==> src/rtl/clk_edge_meter_pkg.sv <==
// Shared constants and helpers for the slow-clock edge meter.
package clk_edge_meter_pkg;

  localparam int unsigned DEF_CNT_W   = 16;
  localparam int unsigned DEF_TIMEOUT = 50000;

  localparam int unsigned MEAS_W = 2;
  typedef logic [MEAS_W-1:0] meas_t;
  localparam meas_t MEAS_SAT = meas_t'(2);

  // Edge count since the last reset or stall, saturating at MEAS_SAT.
  function automatic meas_t meas_inc(input meas_t m);
    return (m >= MEAS_SAT) ? MEAS_SAT : meas_t'(m + meas_t'(1));
  endfunction

endpackage

==> src/rtl/clk_edge_meter_sync_edge_detect.sv <==
// Synchroniser chain for an asynchronous slow input, plus registered
// rise/fall ticks and a same-cycle edge strobe for the measurement logic.
module clk_edge_meter_sync_edge_detect #(
  parameter int unsigned SYNC_STAGES = 2
) (
  input  logic clk,
  input  logic reset,
  input  logic slow_i,
  output logic slow_sync_o,
  output logic rise_o,
  output logic fall_o,
  output logic edge_c
);

  logic [SYNC_STAGES-1:0] sync_q, sync_d;
  logic                   prev_q;
  logic                   rise_q, rise_d;
  logic                   fall_q, fall_d;
  logic                   last_c;

  assign last_c = sync_q[SYNC_STAGES-1];
  assign edge_c = last_c ^ prev_q;

  always_comb begin
    sync_d = {sync_q[SYNC_STAGES-2:0], slow_i};
    rise_d = edge_c & last_c;
    fall_d = edge_c & ~last_c;
  end

  always_ff @(posedge clk) begin
    if (reset) begin
      sync_q <= '0;
      prev_q <= 1'b0;
      rise_q <= 1'b0;
      fall_q <= 1'b0;
    end else begin
      sync_q <= sync_d;
      prev_q <= last_c;
      rise_q <= rise_d;
      fall_q <= fall_d;
    end
  end

  assign slow_sync_o = last_c;
  assign rise_o      = rise_q;
  assign fall_o      = fall_q;

endmodule

==> src/rtl/clk_edge_meter.sv <==
// Turns a slow toggling input into system-clock enables, measures its
// half-period in clk cycles and flags when it stops toggling.
module clk_edge_meter
  import clk_edge_meter_pkg::*;
#(
  parameter int unsigned SYNC_STAGES = 2,
  parameter int unsigned CNT_W       = DEF_CNT_W,
  parameter int unsigned TIMEOUT     = DEF_TIMEOUT
) (
  input  logic             clk,
  input  logic             reset,
  input  logic             slow_in,
  output logic             slow_sync,
  output logic             rise_tick,
  output logic             fall_tick,
  output logic [CNT_W-1:0] half_period,
  output logic             period_valid,
  output logic             stalled
);

  localparam logic [CNT_W-1:0] CNT_MAX = CNT_W'(TIMEOUT);

  logic             edge_c;
  logic             stall_hit_c;
  logic [CNT_W-1:0] cnt_q, cnt_d;
  logic [CNT_W-1:0] half_q, half_d;
  meas_t            meas_q, meas_d;
  logic             stalled_q, stalled_d;
  logic             valid_q, valid_d;

  clk_edge_meter_sync_edge_detect #(
    .SYNC_STAGES (SYNC_STAGES)
  ) u_sync (
    .clk         (clk),
    .reset       (reset),
    .slow_i      (slow_in),
    .slow_sync_o (slow_sync),
    .rise_o      (rise_tick),
    .fall_o      (fall_tick),
    .edge_c      (edge_c)
  );

  // An edge on the saturation cycle takes priority over the stall.
  assign stall_hit_c = ~edge_c && (cnt_q == CNT_MAX);

  always_comb begin
    cnt_d     = cnt_q;
    half_d    = half_q;
    meas_d    = meas_q;
    stalled_d = stalled_q;
    if (edge_c) begin
      cnt_d     = CNT_W'(1);
      half_d    = cnt_q;
      meas_d    = meas_inc(meas_q);
      stalled_d = 1'b0;
    end else if (stall_hit_c) begin
      meas_d    = '0;
      stalled_d = 1'b1;
    end else begin
      cnt_d = cnt_q + CNT_W'(1);
    end
    valid_d = (meas_d == MEAS_SAT) && ~stalled_d;
  end

  always_ff @(posedge clk) begin
    if (reset) begin
      cnt_q     <= '0;
      half_q    <= '0;
      meas_q    <= '0;
      stalled_q <= 1'b0;
      valid_q   <= 1'b0;
    end else begin
      cnt_q     <= cnt_d;
      half_q    <= half_d;
      meas_q    <= meas_d;
      stalled_q <= stalled_d;
      valid_q   <= valid_d;
    end
  end

  assign half_period  = half_q;
  assign period_valid = valid_q;
  assign stalled      = stalled_q;

endmodule

==> config.mk <==
export PLATFORM = ihp-sg13g2
export DESIGN_NAME = clk_edge_meter
export DESIGN_NICKNAME = d
export VERILOG_FILES = /design/src/rtl/clk_edge_meter_pkg.sv /design/src/rtl/clk_edge_meter_sync_edge_detect.sv /design/src/rtl/clk_edge_meter.sv
export SDC_FILE = /design/constraint.sdc
export NUM_CORES = 1
export LEC_CHECK = 0
export ABC_CLOCK_PERIOD_IN_PS = 1400
export BUFFER_PORTS_ARGS = -buffer_cell sg13g2_buf_2
export CAP_MARGIN = 20
export CORE_AREA = 18 18 111 114
export CTS_BUF_LIST = sg13g2_buf_16
export DETAILED_ROUTE_END_ITERATION = 10
export DIE_AREA = 0 0 129 132
export GPL_ROUTABILITY_DRIVEN = 0
export PLACE_DENSITY = 0.67
export SETUP_SLACK_MARGIN = 0.5
export SYNTH_ARGS = -nofsm -noshare
export SYNTH_HDL_FRONTEND = slang
export SYNTH_SLANG_ARGS = --single-unit
export TNS_END_PERCENT = 30
==> constraint.sdc <==
create_clock -name clk -period 1.4 [get_ports clk]
set_input_delay 0.21 -clock clk [delete_from_list [all_inputs] [get_ports clk]]
set_output_delay 0.21 -clock clk [all_outputs]
set_load 0.05 [all_outputs]
==> key figures, run 1 <==
Timing
  – Final hold slack: 0.203 ns
  – Final setup fails: 0
  – Fmax: 0.985 GHz
  – Slew HR: 0.917
  – Part of the cycle the worst path needs: 0.725
  – Minimum clock period: 1.02 ns
  – Max-fanout violation count: 0
  – Setup_tns: 0 ns
  – RSZ-0062 raised after global routing: true
  – Max-slew violations: 0
  – Actual slew at the worst max-slew pin: 0.207 ns
  – Final Hold Violating Endpoints: 0
  – Skew final: 0.00447 ns

Pwr
  – Cell Int Power: 2.61 mW
  – Net Sw Power: 0.462 mW
  – Leak: 282 nW
  – Comb pwr share: 0.037
  – Clock share of power: 0.433
  – Worst vdd ir: 6.58 mV
  – Switching share of power: 0.151
  – Reg power frac: 0.529
  – PwrDens: 650 mW/mm^2

Clock network
  – Worst skew pair latency: 0.16 ns
  – Cts bufs inserted: 9
  – Hold_buf cts: 0
  – Clock slew seen by the registers of the worst setup and hold paths: 0.02 ns
  – CTS root buf: buf_16
  – Maximum buffer depth of the clock tree: 2
  – TritonCTS clock tree: done
  – H-tree levels: 3
  – CTS Sinks: 41

Synth
  – Synth Register Bits: 41
  – Cells after Synth: 186
  – Top cells by area, synth: dfrbpq_1 (60%), nand2_1 (8.0%), xnor2_1 (5.6%)
  – Area leader, netlist: dfrbpq_1
  – Post-synth top area share: 0.597
  – Synth warn: 1
  – Post-Syn Area: 0.00336 sq mm
  – Syn Area/Cell: 18.1 sq um
  – Synth unique cells: 27
  – Sequential share of the synthesized area: 0.597

Worst setup path
  – Worst setup SP type: register
  – CP Data Arrival Time: 1.06 ns
  – Req. time, crit path: 1.44 ns
  – Kind of critical path: register to register
  – Crit. End Element: register
  – Crit path max fanout: 6

Drt
  – # DRC: 0
  – Routed Antenna Nets: 0
  – Total wire length: 6.01 mm
  – WL/cell: 20.3 um
  – Via count: 1495
  – Vias per cell: 5.05
  – Drt pass-1 iters: 4
  – Iter 0 DRT Violations: 69

Floorplan
  – Row cnt: 25
  – Tap cells: 0
  – Die ar.: 0.0170 sq mm
  – Initial Util: 0.384
  – Core Region: 0.00875 sq mm
  – Number of I/O pins: 24
  – Die width: 129 um
  – Die H: 132 um

Run status
  – Status: complete, no violations

Cells and area
  – # diodes: 0
  – Finished Layout Cells: 296
  – Final net count: 294
  – Final Cell Area: 0.00472 sq mm
  – Layout cell share with drive strength beyond 1: 0.270
  – Register area: 0.00203 sq mm
  – FILL cells: 468
  – Footprint of the multi-input gates: 0.00130 sq mm
  – Fin util: 0.540
  – Area growth syn-to-layout: 40.5%

Placed design
  – PortBufs: 23
  – Placed Area: 0.00386 sq mm
  – Hpwl dp: 4.00 mm
  – Dpl cells: 253

GRT
  – Largest net degree at the start of global routing: 9
  – Total congestion overflow: 0
  – Global-route wire length before repair: 9.37 mm
  – Vias in the first global route: 1496
  – Initial antenna violation count: 0
  – Total GRT Usage: 0.0506

Worst hold path
  – Hold crit path type: input port to register

Job
  – Max Cap Violations: 0
-- path summary, 6_finish.rpt --
| path | cells after the start | to | start | slack [ns] |
|---|---|---|---|---|
| worst max register to register | 6 | cnt_q[15] | cnt_q[5] | 0.38 |
| worst min-delay path | 2 | u_sync.sync_q[0] | slow_in | 0.20 |
| worst max-delay path | 6 | cnt_q[15] | cnt_q[5] | 0.38 |
| worst min register to register | 1 | u_sync.sync_q[1] | u_sync.sync_q[0] | 0.26 |
-- stage by stage --
stage               total power [mW]  setup WS (ns)
floorplan                       1.70          0.399
global placement                1.71          0.265
detailed placement              1.72          0.235
CTS                             3.07          0.458
global route                    3.16          0.345
finish                          3.07          0.384
-- state kept, by name, summed over array words and instances (netlist names) --
signal / flops
half_period: 16
stalled: 1
u_sync.rise_o: 1
meas_q: 2
u_sync.prev_q: 1
u_sync.sync_q: 2
period_valid: 1
u_sync.fall_o: 1
cnt_q: 16
-- layout make-up --
type,instances,share of cell area
Clock buffer,9,0.0864
Clock inverter,7,0.00806
Inverter,10,0.0115
Multi-Input combinational cell,125,0.275
Sequential cell,41,0.430
Tie cell,41,0.0630
Timing Repair Buffer,63,0.126
-- cell usage after synthesis (all sizes together) --
| library cell | count |
|---|---|
| dfrbpq | 41 |
| nand2 | 37 |
| a21oi | 18 |
| nor2 | 17 |
| xnor2 | 13 |
| inv | 10 |
| buf | 9 |
| nor4 | 8 |
| nor3 | 7 |
| nand4 | 4 |
| nand3 | 3 |
| nor2b | 3 |
| o21ai | 3 |
| xor2 | 3 |
| nand2b | 2 |
| nand3b | 2 |
| a21o | 1 |
| a221oi | 1 |
| and2 | 1 |
| and4 | 1 |
| or2 | 1 |
| tiehi | 1 |
-- logic make-up after synthesis --
family,synth area share
other,0.00216
buffers and inverters,0.0443
flip-flops,0.597
XOR/XNOR,0.0691
AO/OA/AOI/OAI,0.0648
AND/OR/NAND/NOR,0.222
-- power by group through the flow --
stage / registers (mW) / clock network (mW) / logic [mW]
2_1_floorplan: 1.64 / 0 / 0.0528
3_3_place_gp: 1.64 / 0 / 0.0783
3_5_place_dp: 1.64 / 0 / 0.0791
4_1_cts: 1.62 / 1.35 / 0.0976
5_1_grt: 1.63 / 1.40 / 0.128
6_report: 1.62 / 1.33 / 0.115
-- worst max-delay path: stages, from the launching register on --
cell	delay, ns
dfrbpq_2	0.21
nand4_1	0.14
buf_4	0.13
buf_2	0.08
nor4_2	0.17
xnor2_1	0.13
nor2_1	0.05
-- placed cells by master, fill, tap and decap left out, drive strengths merged, types with 7 or more instances in the layout --
master  count
xnor2      13
nor3        7
inv        17
nor2       17
dfrbpq     41
a21oi      18
nand2      37
tiehi      41
nor4        8
buf        72
-- layer usage --
metal	up-vias	global-route usage	wire, um
Metal4	0	0	106
Metal2	655	0.131	3410
Metal5	-	0	0
Metal3	21	0.0771	2490
Metal1	819	-	-
-- timing repair --
item,CTS,global route
setup buffers,16,11
pin swaps,11,14
gates resized for setup,20,21
setup endpoints to repair,36,34
endpoints found under the hold margin,0,0
(Power assumes the default switching activity.)
==> inputs of run 2 (changes only) <==
Settings changed: ABC_AREA from default to 1, ABC_CLOCK_PERIOD_IN_PS 1400 to 1100, CORE_AREA 18 18 111 114 to 18 18 110 113, DIE_AREA 0 0 129 132 to 0 0 128 131.
Clock period 1.4 ns to 1.1 ns, I/O delays scaled along.
==> key figures, run 2 <==
Clock network
  – CTS root buf: buf_16
  – TritonCTS clock tree: done
  – H-tree levels: 3 (unchanged)
  – CTS Sinks: 41 (unchanged)
  – Clock slew seen by the registers of the worst setup and hold paths: 0.02 ns (about the same)
  – Hold_buf cts: 0 (unchanged)
  – Worst skew pair latency: 0.16 ns (about the same)
  – Cts bufs inserted: 9 (unchanged)
  – Maximum buffer depth of the clock tree: 2 (unchanged)

Pwr
  – Clock share of power: 0.416 (-0.017)
  – Net Sw Power: 0.675 mW (+46%)
  – Power consumption: 4.07 mW (+33%)
  – Switching share of power: 0.166 (+0.0152)
  – Worst vdd ir: 10.9 mV (+66%)
  – PwrDens: 847 mW/mm^2 (+30%)
  – Comb pwr share: 0.064 (+0.027)
  – Cell Int Power: 3.39 mW (+30%)
  – Reg power frac: 0.520 (-0.009)
  – Leak: 250 nW (-11%)

Cells and area
  – Final net count: 314 (+6.8%)
  – # diodes: 0 (unchanged)
  – Commonest non-fill, non-tap cells in the layout: tiehi (41), buf_2 (30), buf_1 (30)
  – FILL cells: 459 (-1.9%)
  – Most common cell after layout, fill and taps aside: tiehi
  – Area growth syn-to-layout: 46.0%
  – Layout cell share with drive strength beyond 1: 0.297 (+0.0272)
  – Fin util: 0.578 (+0.0382)

Worst setup path
  – R2r setup slk: 0.14 ns (-0.24 ns)
  – Worst setup SP type: register
  – Crit. End Element: register
  – Most common cell on crit path: buf_1
  – Req. time, crit path: 1.15 ns (-0.29 ns)
  – CP cell instances: nor2b_2, nand3_1, buf_1, inv_2, nand2_2, nor3_2, buf_1, nor3_1
  – Crit path max fanout: 4 (-2)
  – Register-to-Register Path Depth: 8 (+2)
  – Crit-path slowest cell: dfrbpq_2
  – CP max stage delay: 0.18 ns (-0.03 ns)
  – Kind of critical path: register to register
  – CP Data Arrival Time: 1.01 ns (-0.05 ns)
  – Worst r2r src: cnt_q[0]
  – Worst reg2reg endpoint: cnt_q[10]

Timing
  – Minimum clock period: 0.959 ns (-0.0563 ns)
  – Setup_tns: 0 ns (unchanged)
  – Actual slew at the worst max-slew pin: 0.196 ns (-0.0113 ns)
  – Max-fanout violation count: 0 (unchanged)
  – RSZ-0062 raised after global routing: true
  – Final setup fails: 0 (unchanged)
  – Skew final: 0.00329 ns (-0.00117 ns)
  – Part of the cycle the worst path needs: 0.872 (+0.147)
  – Fmax: 1.04 GHz (+5.9%)
  – Final Hold Violating Endpoints: 0 (unchanged)
  – Slew HR: 0.922 (+0.00451)
  – Final hold slack: 0.159 ns (-0.0446 ns)
  – Max-slew violations: 0 (unchanged)

Drt
  – # DRC: 0 (unchanged)
  – Drt pass-1 iters: 4 (unchanged)
  – Via count: 1526 (+2.1%)
  – Vias per cell: 4.83 (-4.4%)
  – Routed Antenna Nets: 0 (unchanged)
  – Total wire length: 5.81 mm (-3.3%)
  – Iter 0 DRT Violations: 79 (+14%)
  – WL/cell: 18.4 um (-9.5%)

Worst hold path
  – Hold Crit Depth: 2 (unchanged)
  – Hold endpoint: u_sync.sync_q[0]
  – Hold crit path type: input port to register
  – HP Start: slow_in

Synth
  – Top cells by area, synth: dfrbpq_1 (61%), a21oi_1 (6.6%), o21ai_1 (6.1%)
  – Post-Syn Area: 0.00329 sq mm (-2.1%)
  – Post-synth top area share: 0.610 (+0.0128)
  – Simple-Gate Fraction of Synth Area: 0.191 (-0.0316)
  – Xor and xnor area share after synthesis: 0.00441 (-0.0647)
  – Compound-Gate Fraction of Synth Area: 0.127 (+0.0620)
  – Main synth FF type: dfrbpq_1
  – Synth Register Bits: 41 (unchanged)
  – Synth unique cells: 19 (-30%)
  – Cells after Synth: 199 (+7.0%)
  – Most numerous cell in the Yosys netlist: dfrbpq_1
  – Top cell types by occurrence after synthesis: dfrbpq_1 (41), inv_1 (26), a21oi_1 (24)
  – Synth warn: 1 (unchanged)
  – Sequential share of the synthesized area: 0.610 (+0.0128)
  – Area leader, netlist: dfrbpq_1
  – Mux share of post-synthesis cell area: 0 (unchanged)
  – Largest family of logic cells by synthesized area: simple AND/OR/NAND/NOR gates
  – Syn Area/Cell: 16.5 sq um (-8.5%)

Floorplan
  – Tap cells: 0 (unchanged)
  – Row cnt: 24 (-4.0%)
  – Die ar.: 0.0168 sq mm (-1.5%)
  – Number of I/O pins: 24 (unchanged)
  – Core Region: 0.00832 sq mm (-5.0%)
  – Die H: 131 um (-0.76%)
  – Die width: 128 um (-0.78%)
  – Initial Util: 0.396 (+0.0117)

Run status
  – Status: complete, no violations

GRT
  – Grt Metal4 use: 0.00192 (+0.00192)
  – Global-route wire length before repair: 9.28 mm (-0.93%)
  – Total GRT Usage: 0.0512 (+0.000531)
  – GRT Metal3 Usage: 0.0778 (+0.000719)
  – GR Util Metal2: 0.130 (-0.000426)
  – Largest net degree at the start of global routing: 9 (unchanged)
  – Initial antenna violation count: 0 (unchanged)
  – Total congestion overflow: 0 (unchanged)
  – GRT busiest layer: Metal2
  – Vias in the first global route: 1556 (+4.0%)

Placed design
  – Hpwl dp: 4.13 mm (+3.4%)
  – PortBufs: 23 (unchanged)

Job
  – Max Cap Violations: 0 (unchanged)
## run 2: changes by cell type after synthesis, sizes merged, moves of 3 or more
cell	before	now
nand3	3	10
xor2	3	0
nand2	37	23
nor4	8	0
a21oi	18	24
inv	10	28
nor3	7	12
nor2	17	24
buf	9	5
o21ai	3	22
xnor2	13	1
## run 2: layer usage
metal   vias up  part of all wire  routed length [um]
Metal4        0             0.023                 132
Metal3       18              0.43                2470
Metal2      630              0.55                3200
Metal1      878                 -                   -
Metal5        -                 0                   0
## run 2: worst max path at each step
stage          slack, ns           end        startpoint
2_1_floorplan     -0.008  period_valid  u_sync.sync_q[1]
3_3_place_gp        0.05     cnt_q[11]          cnt_q[0]
3_5_place_dp        0.04     cnt_q[11]          cnt_q[4]
4_1_cts             0.17     cnt_q[11]          cnt_q[3]
5_1_grt             0.07     cnt_q[11]          cnt_q[1]
6_report            0.14     cnt_q[10]          cnt_q[0]
## run 2: worst max-delay path, delay by kind of cell (launching register included)
family	cells	cell delay [ns]
flip-flops	1	0.18
buffers and inverters	3	0.23
AND/OR/NAND/NOR	5	0.43
## run 2: what timing repair did
action,4_1_cts,5_1_grt
setup endpoints to repair,57,57
setup buffers,21,8
resized for setup,41,18
pin swaps,14,16
## run 2: cells by family after synthesis
family,count (synthesis)
simple gates,77
compound gates,46
flops,41
buf+inv,33
xor+xnor,1
other cells,1
## run 2: area by class of cell
| type | count | area [sq um] | area share |
|---|---|---|---|
| Tie cell | 41 | 298 | 0.0619 |
| Timing Repair Buffer | 66 | 653 | 0.136 |
| Multi-Input combinational cell | 124 | 1200 | 0.250 |
| Clock buffer | 9 | 408 | 0.0849 |
| Clock inverter | 7 | 38.1 | 0.00793 |
| Sequential cell | 41 | 2030 | 0.423 |
| Inverter | 28 | 178 | 0.0370 |
## run 2: through the flow
step / std cells / setup WS (ns) / area (sq um)
6_report: 316 / 0.141 / 4810
5_1_grt: 316 / 0.0679 / 4810
4_1_cts: 308 / 0.173 / 4640
3_5_place_dp: 271 / 0.0425 / 3860
3_3_place_gp: 271 / 0.0491 / 3860
2_1_floorplan: 239 / -0.00792 / 3610
## run 2: power by group through the flow
| stage | Combinational [mW] | Sequential [mW] | Clock, mW |
|---|---|---|---|
| after global routing | 0.285 | 2.12 | 1.79 |
| after floorplan | 0.0896 | 2.19 | 0 |
| after detailed placement | 0.210 | 2.13 | 0 |
| final | 0.262 | 2.12 | 1.69 |
| after CTS | 0.246 | 2.12 | 1.73 |
| after global placement | 0.208 | 2.13 | 0 |
==> inputs of run 3 (changes only) <==
Settings changed: ABC_CLOCK_PERIOD_IN_PS 1100 to 1030, CORE_AREA 18 18 110 113 to 18 18 115 109, DIE_AREA 0 0 128 131 to 0 0 133 127.
Clock period 1.1 ns to 1.03 ns, I/O delays scaled along.
==> key figures, run 3 (same netlist as run 2, synthesis figures left out) <==
Clock network
  – Maximum buffer depth of the clock tree: 2 (unchanged)
  – Clock slew seen by the registers of the worst setup and hold paths: 0.02 ns (about the same)
  – Worst skew pair latency: 0.16 ns (about the same)
  – CTS Sinks: 41 (unchanged)
  – Cts bufs inserted: 9 (unchanged)
  – CTS root buf: buf_16
  – H-tree levels: 3 (unchanged)
  – TritonCTS clock tree: done

Drt
  – Metal3 routed WL: 2.69 mm (+8.7%)
  – Drt pass-1 iters: 4 (unchanged)
  – Metal4 routed WL: 27 um (-80%)
  – # DRC: 0 (unchanged)
  – Metal2 wire length: 3.94 mm (+23%)
  – Vias per cell: 4.93 (+2.2%)
  – Routed Antenna Nets: 0 (unchanged)
  – WL/cell: 20.9 um (+14%)
  – Iter 0 DRT Violations: 59 (-25%)
  – Via count: 1574 (+3.1%)
  – Total wire length: 6.65 mm (+15%)

Worst setup path
  – Setup crit start: u_sync.sync_q[1]
  – CP Data Arrival Time: 1.07 ns (+0.06 ns)
  – Crit. End Element: register
  – Req. time, crit path: 1.05 ns (-0.10 ns)
  – Kind of critical path: register to register
  – Crit path max fanout: 4 (unchanged)
  – Worst setup SP type: register
  – Worst r2r src: u_sync.sync_q[1]

Job
  – Max Cap Violations: 0 (unchanged)

GRT
  – GRT Metal3 Usage: 0.0866 (+0.00879)
  – Global-route wire length before repair: 9.99 mm (+7.7%)
  – GR Util Metal2: 0.135 (+0.00525)
  – Initial antenna violation count: 0 (unchanged)
  – Grt Metal4 use: 0.00114 (-0.000781)
  – Vias in the first global route: 1632 (+4.9%)
  – Total congestion overflow: 0 (unchanged)
  – Total GRT Usage: 0.0542 (+0.00302)
  – Largest net degree at the start of global routing: 9 (unchanged)
  – GRT busiest layer: Metal2

Timing
  – Setup_tns: -0.0294 ns (-0.0294 ns)
  – Fmax: 0.944 GHz (-9.5%)
  – Final setup fails: 1 (+1)
  – Final Hold Violating Endpoints: 0 (unchanged)
  – PnR worst setup slack: -0.0294 ns (-0.170 ns)
  – Skew final: 0.00493 ns (+0.00164 ns)
  – Slew HR: 0.928 (+0.00640)
  – RSZ-0062 raised after global routing: true
  – Actual slew at the worst max-slew pin: 0.180 ns (-0.0160 ns)
  – Part of the cycle the worst path needs: 1.03 (+0.156)
  – Max-slew violations: 0 (unchanged)
  – Minimum clock period: 1.06 ns (+0.100 ns)
  – Max-fanout violation count: 0 (unchanged)

Cells and area
  – Final Cell Area: 0.00539 sq mm (+12%)
  – # diodes: 0 (unchanged)
  – Most common cell after layout, fill and taps aside: tiehi
  – Commonest non-fill, non-tap cells in the layout: tiehi (41), inv_1 (30), buf_8 (30)
  – Fin util: 0.643 (+0.0648)
  – Layout cell share with drive strength beyond 1: 0.354 (+0.0568)
  – Final net count: 317 (+0.96%)
  – Area growth syn-to-layout: 63.8%

Placed design
  – PortBufs: 23 (unchanged)
  – Placed Area: 0.00393 sq mm (+1.7%)
  – Hpwl dp: 4.39 mm (+6.2%)

Pwr
  – PwrDens: 836 mW/mm^2 (-1.3%)
  – Worst vdd ir: 7.03 mV (-35%)
  – Leak: 242 nW (-3.0%)

Floorplan
  – Die H: 127 um (-3.1%)
  – Tap cells: 0 (unchanged)
  – Initial Util: 0.392 (-0.00334)
  – Number of I/O pins: 24 (unchanged)
  – Die width: 133 um (+3.9%)
  – Core Region: 0.00839 sq mm (+0.85%)
  – Die ar.: 0.0169 sq mm (+0.73%)
  – Row cnt: 23 (-4.2%)

Worst hold path
  – Hold crit path type: input port to register
  – HP Start: slow_in

Run status
  – Failing checks: negative setup slack
  – Status: finished, violations left
run 3: worst paths after layout:
path	to	slack [ns]	cells past startpoint
setup / recovery	meas_q[0]	-0.03	7
hold / removal	u_sync.sync_q[0]	0.14	2
setup reg to reg	meas_q[0]	-0.03	7
hold reg to reg	u_sync.sync_q[1]	0.26	1
run 3: per-stage QoR:
step | hold slack (ns) | std cells | total power, mW | worst slack (ns)
6_report | 0.144 | 319 | 4.51 | -0.0294
5_1_grt | 0.136 | 319 | 4.64 | -0.107
2_1_floorplan | 0.245 | 239 | 2.44 | -0.0779
3_5_place_dp | 0.250 | 276 | 2.51 | -0.0519
3_3_place_gp | 0.250 | 276 | 2.51 | 0.0262
4_1_cts | 0.135 | 303 | 4.39 | 0.0686
run 3: per-layer routing:
| metal | up-vias | share of wire |
|---|---|---|
| Metal1 | 883 | - |
| Metal2 | 681 | 0.59 |
| Metal3 | 10 | 0.40 |
| Metal4 | 0 | 0.0041 |
| Metal5 | - | 0 |
run 3: area by class of cell:
| class | instances | area [sq um] |
|---|---|---|
| tie cells | 41 | 298 |
| flip-flops and latches | 41 | 2060 |
| clock inverters | 7 | 38.1 |
| fillers | 393 | 3000 |
| inverters | 28 | 180 |
| multi-input cells | 124 | 1200 |
| clock buffers | 9 | 408 |
| repair buffers | 69 | 1210 |
run 3: repair_timing:
action,in CTS,in global routing
setup buffers,11,16
setup endpoints to repair,57,60
resized for setup,30,104
pin swaps,12,30
hold buffers,0,0
cloned,0,0
run 3: where the power goes:
part / total [mW] / switching [mW] / internal, mW
Combinational: 0.408 / 0.202 / 0.206
Sequential: 2.28 / 0.0309 / 2.25
Clock: 1.82 / 0.530 / 1.29
Total: 4.51 / 0.763 / 3.74
run 3: worst max-delay path, stage by stage (launching register included):
cell	delay, ns
dfrbpq_2	0.18
xnor2_1	0.17
inv_4	0.07
buf_8	0.09
o21ai_1	0.06
o21ai_1	0.12
buf_1	0.10
nor3_1	0.13
